`src/rtl/rep_pkg.sv`:
```
// Shared widths and the run-sequencer state encoding for the repetition scheduler.
package rep_pkg;

  localparam int unsigned DEF_DATA_WIDTH             = 8;
  localparam int unsigned DEF_GROUP_SIZE             = 4;
  localparam int unsigned DEF_LOG_MAX_ITERS          = 16;
  localparam int unsigned DEF_LOG_MAX_READS_PER_ITER = 16;
  localparam int unsigned DEF_ADDR_WIDTH             = 10;
  localparam int unsigned DEF_GROUP_WIDTH            = DEF_DATA_WIDTH * DEF_GROUP_SIZE;

  typedef enum logic [2:0] {
    IDLE,
    CONFIG,
    RUN,
    DRAIN,
    DONE
  } state_t;

endpackage

```
`src/rtl/rep_skid_fifo.sv`:
```
// Two-entry FIFO that absorbs group-buffer read data while the detector stalls.
module rep_skid_fifo
  import rep_pkg::*;
#(
  parameter int unsigned WIDTH = DEF_GROUP_WIDTH
) (
  input  logic             clk,
  input  logic             rst,
  input  logic             push,
  input  logic             pop,
  input  logic [WIDTH-1:0] wr_data,
  output logic [WIDTH-1:0] rd_data,
  output logic             full,
  output logic             empty,
  output logic [1:0]       count
);

  logic [WIDTH-1:0] mem [2];
  logic             wr_ptr;
  logic             rd_ptr;
  logic [1:0]       cnt;
  logic             do_push;
  logic             do_pop;

  assign full    = (cnt == 2'd2);
  assign empty   = (cnt == 2'd0);
  assign count   = cnt;
  assign rd_data = mem[rd_ptr];
  // A push into a full FIFO is accepted only when the head leaves in the same cycle.
  assign do_push = push && (!full || pop);
  assign do_pop  = pop && !empty;

  // Pointer and occupancy bookkeeping.
  always_ff @(posedge clk) begin
    if (rst) begin
      wr_ptr <= 1'b0;
      rd_ptr <= 1'b0;
      cnt    <= '0;
    end else begin
      if (do_push) wr_ptr <= ~wr_ptr;
      if (do_pop)  rd_ptr <= ~rd_ptr;
      case ({do_push, do_pop})
        2'b10:   cnt <= cnt + 2'd1;
        2'b01:   cnt <= cnt - 2'd1;
        default: cnt <= cnt;
      endcase
    end
  end

  // Storage array; contents are don't-care while the FIFO is empty.
  always_ff @(posedge clk) begin
    if (do_push) mem[wr_ptr] <= wr_data;
  end

endmodule

```
`src/rtl/repetition_scheduler.sv`:
```
// Sequences a repetition_detector run: latches the configuration, configures the
// detector, re-reads the group window once per iteration and streams the groups out.
module repetition_scheduler
  import rep_pkg::*;
#(
  parameter int unsigned DATA_WIDTH             = DEF_DATA_WIDTH,
  parameter int unsigned GROUP_SIZE             = DEF_GROUP_SIZE,
  parameter int unsigned LOG_MAX_ITERS          = DEF_LOG_MAX_ITERS,
  parameter int unsigned LOG_MAX_READS_PER_ITER = DEF_LOG_MAX_READS_PER_ITER,
  parameter int unsigned ADDR_WIDTH             = DEF_ADDR_WIDTH
) (
  input  logic                              clk,
  input  logic                              rst,
  input  logic                              start,
  input  logic [LOG_MAX_ITERS-1:0]          num_iters,
  input  logic [LOG_MAX_READS_PER_ITER-1:0] num_reads_per_iter,
  input  logic [ADDR_WIDTH-1:0]             base_addr,
  output logic                              busy,
  output logic                              done,
  output logic                              rd_en,
  output logic [ADDR_WIDTH-1:0]             rd_addr,
  input  logic [DATA_WIDTH*GROUP_SIZE-1:0]  rd_data,
  output logic                              det_configure,
  output logic [LOG_MAX_ITERS-1:0]          det_num_iters,
  output logic [LOG_MAX_READS_PER_ITER-1:0] det_num_reads_per_iter,
  output logic [DATA_WIDTH*GROUP_SIZE-1:0]  det_data,
  output logic                              det_valid,
  input  logic                              det_avail
);

  localparam int unsigned GROUP_W = DATA_WIDTH * GROUP_SIZE;
  localparam int unsigned XFER_W  = LOG_MAX_ITERS + LOG_MAX_READS_PER_ITER;

  state_t                            state;
  state_t                            state_next;
  logic [ADDR_WIDTH-1:0]             cfg_base;
  logic [LOG_MAX_ITERS-1:0]          iter_idx;
  logic [LOG_MAX_READS_PER_ITER-1:0] read_idx;
  logic [XFER_W-1:0]                 xfer_cnt;
  logic [XFER_W-1:0]                 xfer_total;
  logic                              rd_pending;

  logic [GROUP_W-1:0]                fifo_head;
  logic                              fifo_full;
  logic                              fifo_empty;
  logic [1:0]                        fifo_count;
  logic                              pop;
  logic [2:0]                        occupancy;
  logic                              issue_ok;
  logic                              last_read;
  logic                              xfer_last;
  logic                              cfg_empty;

  assign pop       = !fifo_empty && det_avail;
  // Counting the group leaving this cycle keeps the read stream at one group per
  // cycle under full throughput without ever holding more than two in flight.
  assign occupancy = 3'(rd_pending) + 3'(fifo_count) - 3'(pop);
  assign issue_ok  = (occupancy < 3'd2) && (!fifo_full || pop);
  assign last_read = (iter_idx == det_num_iters - LOG_MAX_ITERS'(1)) &&
                     (read_idx == det_num_reads_per_iter - LOG_MAX_READS_PER_ITER'(1));
  assign xfer_last = ((xfer_cnt + XFER_W'(pop)) == xfer_total);
  assign cfg_empty = (det_num_iters == '0) || (det_num_reads_per_iter == '0);

  rep_skid_fifo #(
    .WIDTH(GROUP_W)
  ) u_fifo (
    .clk     (clk),
    .rst     (rst),
    .push    (rd_pending),
    .pop     (pop),
    .wr_data (rd_data),
    .rd_data (fifo_head),
    .full    (fifo_full),
    .empty   (fifo_empty),
    .count   (fifo_count)
  );

  // State register.
  always_ff @(posedge clk) begin
    if (rst) state <= IDLE;
    else     state <= state_next;
  end

  // Next-state logic.
  always_comb begin
    state_next = state;
    unique case (state)
      IDLE:    if (start) state_next = CONFIG;
      CONFIG:  state_next = cfg_empty ? DONE : RUN;
      RUN:     if (rd_en && last_read) state_next = DRAIN;
      DRAIN:   if (xfer_last) state_next = DONE;
      DONE:    state_next = IDLE;
      default: state_next = IDLE;
    endcase
  end

  // Outputs decoded from state, read issue and FIFO head.
  always_comb begin
    busy          = 1'b0;
    done          = 1'b0;
    det_configure = 1'b0;
    case (state)
      CONFIG: begin
        busy          = 1'b1;
        det_configure = 1'b1;
      end
      RUN, DRAIN: busy = 1'b1;
      DONE:       done = 1'b1;
      default:    ;
    endcase
    rd_en     = (state == RUN) && issue_ok;
    rd_addr   = rd_en ? cfg_base + ADDR_WIDTH'(read_idx) : '0;
    det_valid = !fifo_empty;
    det_data  = det_valid ? fifo_head : '0;
  end

  // Configuration latch, window/iteration counters and transfer accounting.
  always_ff @(posedge clk) begin
    if (rst) begin
      det_num_iters          <= '0;
      det_num_reads_per_iter <= '0;
      cfg_base               <= '0;
      xfer_total             <= '0;
      xfer_cnt               <= '0;
      iter_idx               <= '0;
      read_idx               <= '0;
      rd_pending             <= 1'b0;
    end else begin
      rd_pending <= rd_en;
      if (state == IDLE && start) begin
        det_num_iters          <= num_iters;
        det_num_reads_per_iter <= num_reads_per_iter;
        cfg_base               <= base_addr;
        xfer_total             <= XFER_W'(num_iters) * XFER_W'(num_reads_per_iter);
        xfer_cnt               <= '0;
        iter_idx               <= '0;
        read_idx               <= '0;
      end else begin
        if (rd_en) begin
          if (read_idx == det_num_reads_per_iter - LOG_MAX_READS_PER_ITER'(1)) begin
            read_idx <= '0;
            iter_idx <= iter_idx + LOG_MAX_ITERS'(1);
          end else begin
            read_idx <= read_idx + LOG_MAX_READS_PER_ITER'(1);
          end
        end
        if (pop) xfer_cnt <= xfer_cnt + XFER_W'(1);
      end
    end
  end

endmodule

```
`config.mk`:
```
export PLATFORM = asap7
export DESIGN_NAME = repetition_scheduler
export DESIGN_NICKNAME = d
export VERILOG_FILES = /design/src/rtl/rep_pkg.sv /design/src/rtl/rep_skid_fifo.sv /design/src/rtl/repetition_scheduler.sv
export SDC_FILE = /design/constraint.sdc
export NUM_CORES = 1
export LEC_CHECK = 0
export BUFFER_PORTS_ARGS = -buffer_cell BUFx2_ASAP7_75t_R
export CORE_MARGIN = 1
export CORE_UTILIZATION = 55
export CORNER = WC
export CTS_BUF_LIST = BUFx8_ASAP7_75t_R
export CTS_CLUSTER_SIZE = 30
export DETAILED_ROUTE_END_ITERATION = 7
export PLACE_DENSITY_LB_ADDON = 0.2
export SLEW_MARGIN = 30
export SYNTH_ARGS = -nofsm -noshare
export SYNTH_HDL_FRONTEND = slang
export SYNTH_HIERARCHICAL = 1
export SYNTH_MINIMUM_KEEP_SIZE = 0
export SYNTH_SLANG_ARGS = --single-unit
export TNS_END_PERCENT = 50
```
`constraint.sdc`:
```
# times in ps, capacitances in fF
create_clock -name clk -period 2430 [get_ports clk]
set_clock_uncertainty 15 [all_clocks]
set_input_delay 607.5 -clock clk [delete_from_list [all_inputs] [get_ports clk]]
set_output_delay 607.5 -clock clk [all_outputs]
set_load 1 [all_outputs]
```
; After elaboration in Yosys (flattened, before gate mapping)
; Memories as Yosys holds them, arrays and structs flattened. A register that Yosys moved wholly into a read port is not among the register bits.
; Index checks and enable logic that the tools add are counted.
[word_totals]
romBits = 0
output_inout_bits = 79
inputBits = 78
mem_bits_rw = 64
regBits = 146
mem_count = 1
latchBits = 0
word_cells = 78
[op_classes]
reduce_logical = 21
div_mod_pow = 0
eq_ne = 13
bitwise_logic = 2
add_sub_neg = 11
muxes = 16
n_shift = 0
multipliers = 1
n_lt_le_gt_ge = 1
[memory_table]
columns = name, depth, width, rd, rd_ports_with_merged_regs, write_ports, line
row1 = u_fifo.mem, 2, 32, 1, 1, 1, rep_skid_fifo.sv:18  ; logic [WIDTH-1:0] mem [2];
[ops]
columns = op, n
row1 = "adder 16 x 1 -> 16 bit, second input constant", 2
row2 = adder 32 x 1 -> 32 bit, 1
row3 = "adder 32 x 1 -> 32 bit, second input constant", 1
row4 = == test 16 bit, 2
row5 = == test 32 bit, 1
row6 = zero test 16 bit, 2
row7 = multiplier 16 x 16 -> 32 bit, 1
row8 = two-way mux 32 bit, 1
row9 = "subtractor 16 x 1 -> 16 bit, second input constant", 2
row10 = two-way mux 16 bit, 1
row11 = two-way mux 3 bit, 4
row12 = case mux 3 bit (4 select lines), 1
row13 = adder 10 bit, 1
row14 = two-way mux 10 bit, 1
row15 = logical AND 1 bit, 8
row16 = two-way mux 1 bit, 7
row17 = "== test 3 x 2 -> 1 bit, second input constant", 2
row18 = "inequality test 2 bit, second input constant", 3
row19 = "== test 2 bit, second input constant", 2
row20 = case mux 2 bit (2 select lines), 1
row21 = adder 1 x 2 -> 3 bit, 1
row22 = "== test 3 x 1 -> 1 bit, second input constant", 1
row23 = "== test 3 bit, second input constant", 1
row24 = zero test 3 bit, 1
row25 = 14 further kinds, 17

; Logic depth before layout (Yosys ltp)
; Gate-level depths: netlist (run 1).
[logic_depth]
depth_word = 10
ltp_mapped = 25
mapped_depth_nobuf = 22

; By module
; The synthesis (run 1) kept the hierarchy.
[by_module_without_submodules]
columns = mod, seq_area_each_um2, n_inst, area_per_inst_um2, cells_per_inst
row1 = repetition_scheduler, 41.407, 1, 248.954, 2148
row2 = rep_skid_fifo, 20.120, 1, 45.183, 343

; Worst setup path before layout (run 1)
; Ideal clock, no wire load.
[synth_path]
path_type = input -> register
from = in num_reads_per_iter[5]
to = reg xfer_total[29]
setup_time_ps = 28.8
required_time_ps = 2386.2
arrival_ps = 1803.9
setup_slack_ps = 582.3
stages = 23
cell_sequence = BUFx2 > BUFx2 > NAND2x1 > FAx1 > FAx1 > INVx1 > FAx1 > INVx1 > FAx1 > INVx1 > FAx1 > INVx1 > FAx1 > XOR2x2 > NAND2x1 > OR5x1 > AND5x1 > OR4x1 > NAND3x1 > AO21x1 > AO221x1 > AND3x1 > OA31x2
[synth_via]
elab_chain_len = 1
[synth_lines]
columns = item, line
row1 = start: declaration, repetition_scheduler.sv:16  ; input logic [LOG_MAX_READS_PER_ITER-1:0] num_reads_per_iter,
row2 = multiplier 16 x 16 -> 32 bit, repetition_scheduler.sv:134  ; xfer_total <= XFER_W'(num_iters) * XFER_W'(num_reads_per_iter);
row3 = end signal: assignment, repetition_scheduler.sv:134
row4 = end: declaration, repetition_scheduler.sv:40  ; logic [XFER_W-1:0] xfer_total;
; Every way passes these cells.
; A chain may end at the register's enable or synchronous reset.

; Final worst setup path (run 1)
[layout_path]
from = in num_iters[1]
to = reg xfer_total[29]
[layout_via]
elab_chain_len = 1
[layout_lines]
columns = item, line
row1 = start: declaration, repetition_scheduler.sv:15  ; input logic [LOG_MAX_ITERS-1:0] num_iters,
row2 = multiplier 16 x 16 -> 32 bit, repetition_scheduler.sv:134
; Every way passes these cells.

==> results of run 1 <==
-- cell usage after synthesis, types with 2 or more instances --
cell type / n
NOR2x1: 61
FAx1: 191
BUFx3: 7
OA31x2: 3
AO31x2: 4
XNOR2x1: 4
AND4x1: 25
DFFHQNx1: 211
BUFx6f: 9
AOI21x1: 15
XOR2x2: 111
NAND3x1: 5
AO22x1: 2
OA33x2: 3
AND3x1: 53
OR2x2: 85
NAND2x1: 157
XNOR2x2: 139
OA211x2: 80
AO221x1: 4
BUFx5: 3
AND2x2: 346
OAI21x1: 25
OR5x1: 8
OA222x2: 2
AO32x1: 2
AO21x1: 32
AND5x1: 14
AOI22x1: 4
NOR3x1: 4
OA22x2: 5
OR4x1: 19
AND5x2: 3
BUFx2: 181
OAI22x1: 2
OR3x1: 88
AOI211x1: 4
OA21x2: 120
MAJx2: 39
INVx1: 415
-- where the power goes --
part	total [uW]	leakage [uW]	internal (uW)	switching (uW)
registers	131	0.596	115	15.2
clock network	65.7	0.115	36.0	29.5
logic	568	2.81	312	253
-- metrics by stage --
stage / area (sq um) / hold slack (ps) / cells
4_1_cts: 303.0 / 67.50 / 2685
2_1_floorplan: 294.1 / 63.63 / 2491
3_3_place_gp: 296.0 / 67.16 / 2628
6_report: 303.6 / 67.34 / 2691
3_5_place_dp: 296.5 / 67.20 / 2635
5_1_grt: 303.6 / 72.20 / 2691
-- cells by family (layout without fill, tap and decap cells) --
| logic type | count (synthesis) | in the layout | share of synthesized area (%) |
|---|---|---|---|
| AND/OR/NAND/NOR | 872 | 872 | 26.86 |
| buffers and inverters | 616 | 646 | 11.46 |
| AO/OA/AOI/OAI | 308 | 308 | 11.90 |
| XOR/XNOR | 254 | 254 | 13.87 |
| adder cells (fa/ha/maj) | 230 | 230 | 14.99 |
| flip-flops | 211 | 211 | 20.92 |
-- worst reg2reg max path: stages (launching register included) --
cell,delay (ps)
DFFHQNx1,118
AND2x4,52
INVx1,67
AND4x1,75
OAI21x1,16
AO21x1,75
INVx1,108
AND5x2,82
NAND3x1,34
OR5x1,125
OR4x1,92
OAI21x1,24
AND3x2,44
-- state kept, by name, indices dropped and copies added, names as in the netlist, named ones only --
register,flops
u_fifo/mem,64
u_fifo/count,2
rd_pending,1
det_num_reads_per_iter,16
det_num_iters,16
cfg_base,10
xfer_cnt,32
state,3
u_fifo/rd_ptr,1
iter_idx,16
u_fifo/wr_ptr,1
xfer_total,32
read_idx,16
-- metal layers --
metal / vias to the layer above / GRT usage [%]
M3: 1014 / 23.21
M2: 10960 / 25.85
M7: - / 0
M4: 128 / 2.596
M6: 0 / 0
M5: 0 / 1.725
M1: 7304 / -
-- worst paths after layout --
path                            slack, ps  depth (start not counted)       startpoint             end
worst min-delay path                   67                          1   xfer_total[26]  xfer_total[26]
worst min register to register         67                          1   xfer_total[26]  xfer_total[26]
worst max-delay path                  610                         20     num_iters[1]  xfer_total[29]
worst max register to register       1479                         12  u_fifo/count[0]    iter_idx[15]
-- area by class of cell --
| type | count | area [sq um] |
|---|---|---|
| Tap cell | 170 | 4.957 |
| Multi-Input combinational cell | 1664 | 198.9 |
| Clock buffer | 32 | 5.599 |
| Fill cell | 2821 | 225.6 |
| Sequential cell | 211 | 61.57 |
| Timing Repair Buffer | 180 | 13.40 |
| Clock inverter | 18 | 0.9185 |
| Inverter | 416 | 18.25 |
==> run_results.csv, run 1 <==
group,metric,value,unit
global_routing,grt_pass1_wl,9.321,mm
floorplan,initial_core_util,55.58,%
sta,setup_viol,0,
synth,syn_nets,2760,
synth,yosysSeqAreaShare,20.92,%
placed_design,gp_congestion,0.5876,
floorplan,core,529.2,sq um
clock_network,cts_sinks,211,
sta,hold_violations,0,
floorplan,num_rows,85,
drt,drtAntennaViolNets,0,
clock_network,cts_tree,"built",
floorplan,die_area,631.3,sq um
clock_network,cts_root_buffer,"BUFx8",
drt,wl_m2,2.236,mm
synth,synthArstFlopShare,0,%
synth,ys_ff_latch,211,
synth,syn_avg_cell_area,0.1181,sq um
global_routing,grt.overflow.total,0,
global_routing,grt_pass1_vias,18540,
critical_path,critPathSlowestCell,"FAx1",
drt,routed-wl-m4,522,um
drt,routed_wl,5.785,mm
finish,n_antenna_cell,0,
sta,finalSetupTns,0,ps
sta,rsz0062_at_grt,"no",
clock_network,holdBufCountCts,0,
critical_path,critical-path-max-stage-delay,171,ps
clock_network,cts_max_level,1,
synth,yosys_warnings,33,
drt,top_layer,"M5",
sta,fin_ws,610.1,ps
critical_path,cp.required,2513,ps
pwr,vdd_drop_max,2.330,mV
floorplan,fp.dieW,25.13,um
sta,worst_slew_pin_slew,210.3,ps
pwr,power.leakage,3.519,uW
drt,drt_iter0_drc,344,
placed_design,portBuffers,156,
drt,drc,0,
finish,final_cell_mix,"430 x INVx1, 346 x AND2x2, 209 x DFFHQNx1, 191 x FAx1, 173 x BUFx2",
pwr,power.total,764.5,uW
synth,yosysTopAreaCell,"DFFHQNx1",
clock_network,post_cts_resized,0,
critical_path,path_common_cell,"FAx1",
critical_path,cp_num_buf_inv,3,
critical_path,arrival,1903,ps
critical_path,crit_family,"adder cells",
worst_hold_path,hold_class,"reg2reg",
drt,drt-wirelength-per-cell,2.150,um
clock_network,cts_buffers,27,
synth,synthFlopType,"DFFHQNx1",
drt,via_count,19400,
synth,synth_area_leaders,"DFFHQNx1 21%, FAx1 13%, AND2x2 10%",
clock_network,post-cts-setup-buffer-count,0,
critical_path,critical_path.endpoint_type,"flop",
floorplan,pin_count,157,
sta,min_period,1820,ps
critical_path,critPathKind,"in2reg",
drt,m3_wirelength,2.897,mm
drt,viasPerCell,7.210,
clock_network,clkTransAtPathRegs,22,ps
finish,drive_gt1_share,46.09,%
clock_network,clock_path_buffers,3,
sta,slew_viol_final,0,
floorplan,die_h,25.13,um
synth,synth.distinct_cells,46,
sta,maxSlewHeadroom,34.27,%
critical_path,crit_path_start_kind,"primary input",
sta,finalCritPeriodShare,74.89,%
finish,syn2layout_area_growth,3.217,%
synth,synthCells,2491,
outcome,status,"finished clean",
global_routing,grtUsageTotal,11.02,%
pwr,powerDensity,2518,nW/um^2
finish,fin_util,57.37,%
clock_network,insertion_delay,123,ps
flow_run,max_cap_viol_count,0,
synth,synth.top_cell.area_share,20.92,%
global_routing,grt_start_max_net_pins,67,
critical_path,crit_fanout,24,
synth,syn-cell-area,294.1,sq um
finish,layout_commonest_cell,"INVx1",
drt,dr.pass1.iters,3,
sta,max_freq,549.5,MHz
placed_design,hpwl,4.518,mm
finish,final_nets,2769,
placed_design,dpl_worst_slack,489.3,ps
critical_path,cp_cell_sequence,"BUFx2 -> AND2x2 -> FAx1 -> INVx1 -> FAx1 -> OR3x1 -> INVx1 -> FAx1 -> XOR2x2 -> FAx1 -> MAJx2 -> OA21x2 -> OR5x1 -> AND5x1 -> OR4x1 -> NAND3x1 -> AO21x1 -> AO221x1 -> AND3x1 -> OA31x2",
(Power assumes the default switching activity.)
==> inputs of run 2 (changes only) <==
--- a/config.mk
+++ b/config.mk
@@ -5,6 +5,7 @@
 export SDC_FILE = /design/constraint.sdc
 export NUM_CORES = 1
 export LEC_CHECK = 0
+export ABC_AREA = 1
 export BUFFER_PORTS_ARGS = -buffer_cell BUFx2_ASAP7_75t_R
 export CORE_MARGIN = 1
 export CORE_UTILIZATION = 55
==> constraint.sdc (replaced) <==
# times in ps, capacitances in fF
create_clock -name clk -period 1500 [get_ports clk]
set_clock_uncertainty 15 [all_clocks]
set_input_delay 375 -clock clk [delete_from_list [all_inputs] [get_ports clk]]
set_output_delay 375 -clock clk [all_outputs]
set_load 1 [all_outputs]
==> run_results.csv, run 2 <==
group,metric,value,unit
pwr,powerDensity,4125,nW/um^2
clock_network,cts_tree,"built",
clock_network,holdBufCountCts,0,
worst_hold_path,hold_class,"reg2reg",
finish,final_nets,3118,
drt,drc,0,
synth,syn_nets,2910,
global_routing,grt_pass1_wl,9.376,mm
synth,synth_area_leaders,"DFFHQNx1 20%, FAx1 13%, AND2x2 9.5%",
floorplan,die_h,25.48,um
drt,routed_wl,5.738,mm
synth,ys_top_cells_by_count,"545 x INVx1, 328 x AND2x2, 242 x NAND2x1",
sta,worst_slew_pin_slew,207.7,ps
worst_hold_path,hold_depth,1,
placed_design,hpwl,4.789,mm
synth,yosys_warnings,33,
sta,setup_viol,0,
synth,yosysTopAreaCell,"DFFHQNx1",
synth,yosysMostFrequentCell,"INVx1",
clock_network,cts_sinks,211,
synth,synthArstFlopShare,0,%
placed_design,dp.cells,2985,
critical_path,cp.required,1577,ps
critical_path,critical_path.endpoint_type,"flop",
sta,finalSetupTns,0,ps
finish,layout_commonest_cell,"INVx1",
clock_network,insertion_delay,121,ps
clock_network,post-cts-setup-buffer-count,0,
finish,n_antenna_cell,0,
synth,synth.top_cell.area_share,20.29,%
synth,synthSimpleGateAreaFrac,29.06,%
global_routing,grtUsageTotal,10.86,%
synth,syn-cell-area,303.2,sq um
floorplan,fp.dieW,25.48,um
drt,drt-wirelength-per-cell,1.889,um
clock_network,post_cts_resized,0,
sta,slew_viol_final,0,
finish,drive_gt1_share,34.65,%
floorplan,initial_core_util,55.72,%
synth,syn_avg_cell_area,0.1148,sq um
drt,drt_iter0_drc,317,
floorplan,pin_count,157,
sta,holdWs,60.99,ps
critical_path,rr_startpoint,"det_num_reads_per_iter[2]",
clock_network,cts_buffers,27,
critical_path,r2r_slack,654,ps
sta,rsz0062_at_grt,"no",
placed_design,gp_congestion,0.5925,
placed_design,portBuffers,156,
floorplan,num_rows,86,
global_routing,grt_pass1_vias,19590,
global_routing,grt_start_max_net_pins,79,
drt,via_count,20300,
finish,fin_cells,3038,
drt,viasPerCell,6.681,
worst_hold_path,min_from,"u_fifo/mem[1][29]",
critical_path,crit_fanout,12,
sta,maxSlewHeadroom,35.08,%
clock_network,clock_path_buffers,3,
synth,yosysSeqAreaShare,20.29,%
synth,synthFlopType,"DFFHQNx1",
critical_path,rr_worst_depth,14,
floorplan,die_area,649.2,sq um
drt,dr.pass1.iters,4,
synth,synth-xor-area-share,11.06,%
drt,drtAntennaViolNets,0,
floorplan,core,544.2,sq um
sta,hold_violations,0,
pwr,power.leakage,3.811,uW
sta,min_period,1452,ps
synth,synth_comb_area_leader,"simple AND/OR/NAND/NOR gates",
clock_network,cts_max_level,1,
finish,largest_reg_flops,64,
critical_path,r2r_end,"iter_idx[3]",
critical_path,crit_path_start_kind,"primary input",
outcome,status,"finished clean",
sta,finalCritPeriodShare,96.82,%
flow_run,max_cap_viol_count,0,
clock_network,clkTransAtPathRegs,22,ps
critical_path,arrival,1530,ps
synth,synth-compound-area-share,14.68,%
synth,synthCells,2641,
finish,syn2layout_area_growth,8.391,%
finish,final_cell_mix,"550 x INVx1, 326 x AND2x2, 279 x BUFx2, 242 x NAND2x1, 210 x DFFHQNx1",
pwr,vdd_drop_max,4.580,mV
synth,ys_ff_latch,211,
global_routing,grt.overflow.total,0,
clock_network,cts_root_buffer,"BUFx8",
worst_hold_path,worst_hold_path.endpoint,"u_fifo/mem[1][29]",
finish,regMostFlops,"u_fifo/mem",
synth,synthAdderAreaFrac,12.86,%
finish,reg_top3,"u_fifo/mem: 64 flops, xfer_cnt: 32 flops, xfer_total: 32 flops",
synth,synth.distinct_cells,43,
critical_path,critPathKind,"in2reg",
finish,fill_cells,2970,
sta,max_freq,688.6,MHz
## run 2: per-layer routing
metal  GRT usage, %  vias to the layer above  wire length (um)
M3            23.07                      961              2919
M6                0                        0                 0
M2            25.85                    11220              2187
M1                -                     7985                 -
M4            1.971                      132               502
M7                0                        -                 0
M5            1.667                        0               130
## run 2: kinds of logic (layout without fill, tap and decap cells)
| logic type | count (synthesis) | after routing |
|---|---|---|
| AO/OA/AOI/OAI | 400 | 400 |
| XOR/XNOR | 209 | 209 |
| adder cells (fa/ha/maj) | 191 | 191 |
| buffers and inverters | 699 | 924 |
| flip-flops | 211 | 211 |
| AND/OR/NAND/NOR | 931 | 931 |
## run 2: critical path, cell delays in order
cell and delay [ps]:
BUFx2 52, BUFx2 47, AND2x2 34, FAx1 78, INVx1 35, FAx1 83, INVx1 23, AND3x1 46
FAx1 57, INVx1 26, XOR2x2 56, FAx1 109, XNOR2x2 81, NOR2x1 17, INVx1 19, NAND2x1 25
AND3x1 39, INVx1 16, OA21x2 41, INVx2 14, AO21x1 32, AO21x1 37, NAND2x1 21, NAND2x1 25
AO21x1 38, AO21x1 37, XOR2x2 44, AOI21x1 18
## run 2: area by class of cell
class	instances	area [sq um]	area share, %
clock buffer	32	5.599	1.703
sequential	211	61.56	18.73
multi-input combinational	1731	205.3	62.46
clock inverter	14	0.8311	0.2529
inverter	557	24.60	7.484
timing repair buffer	321	25.79	7.848
tap	172	5.016	1.526
## run 2: worst max-delay path by stage
stage,start,endpoint,slack (ps),depth (start not counted)
after floorplan,num_reads_per_iter[1],xfer_total[31],-2,29
after global placement,num_reads_per_iter[2],xfer_total[31],-51,29
after detailed placement,num_reads_per_iter[6],xfer_total[31],-73,29
after CTS,num_reads_per_iter[6],xfer_total[29],61,28
after global routing,num_reads_per_iter[2],xfer_total[31],3,25
final,num_reads_per_iter[6],xfer_total[29],48,28
## run 2: power by group
group          internal [uW]  switching, uW
combinational            549            477
sequential               192           27.6
clock                   58.3           48.0
## run 2: stage by stage
| step | power (uW) | util (%) | setup WS, ps | cell area, sq um |
|---|---|---|---|---|
| 2_1_floorplan | 1068 | - | -1.712 | 304.7 |
| 3_3_place_gp | 1241 | 58.80 | -51.35 | 320.0 |
| 3_5_place_dp | 1254 | 58.85 | -73.30 | 320.2 |
| 4_1_cts | 1357 | 60.03 | 60.76 | 326.7 |
| 5_1_grt | 1419 | 60.40 | 3.161 | 328.7 |
| 6_report | 1356 | 60.40 | 47.74 | 328.7 |
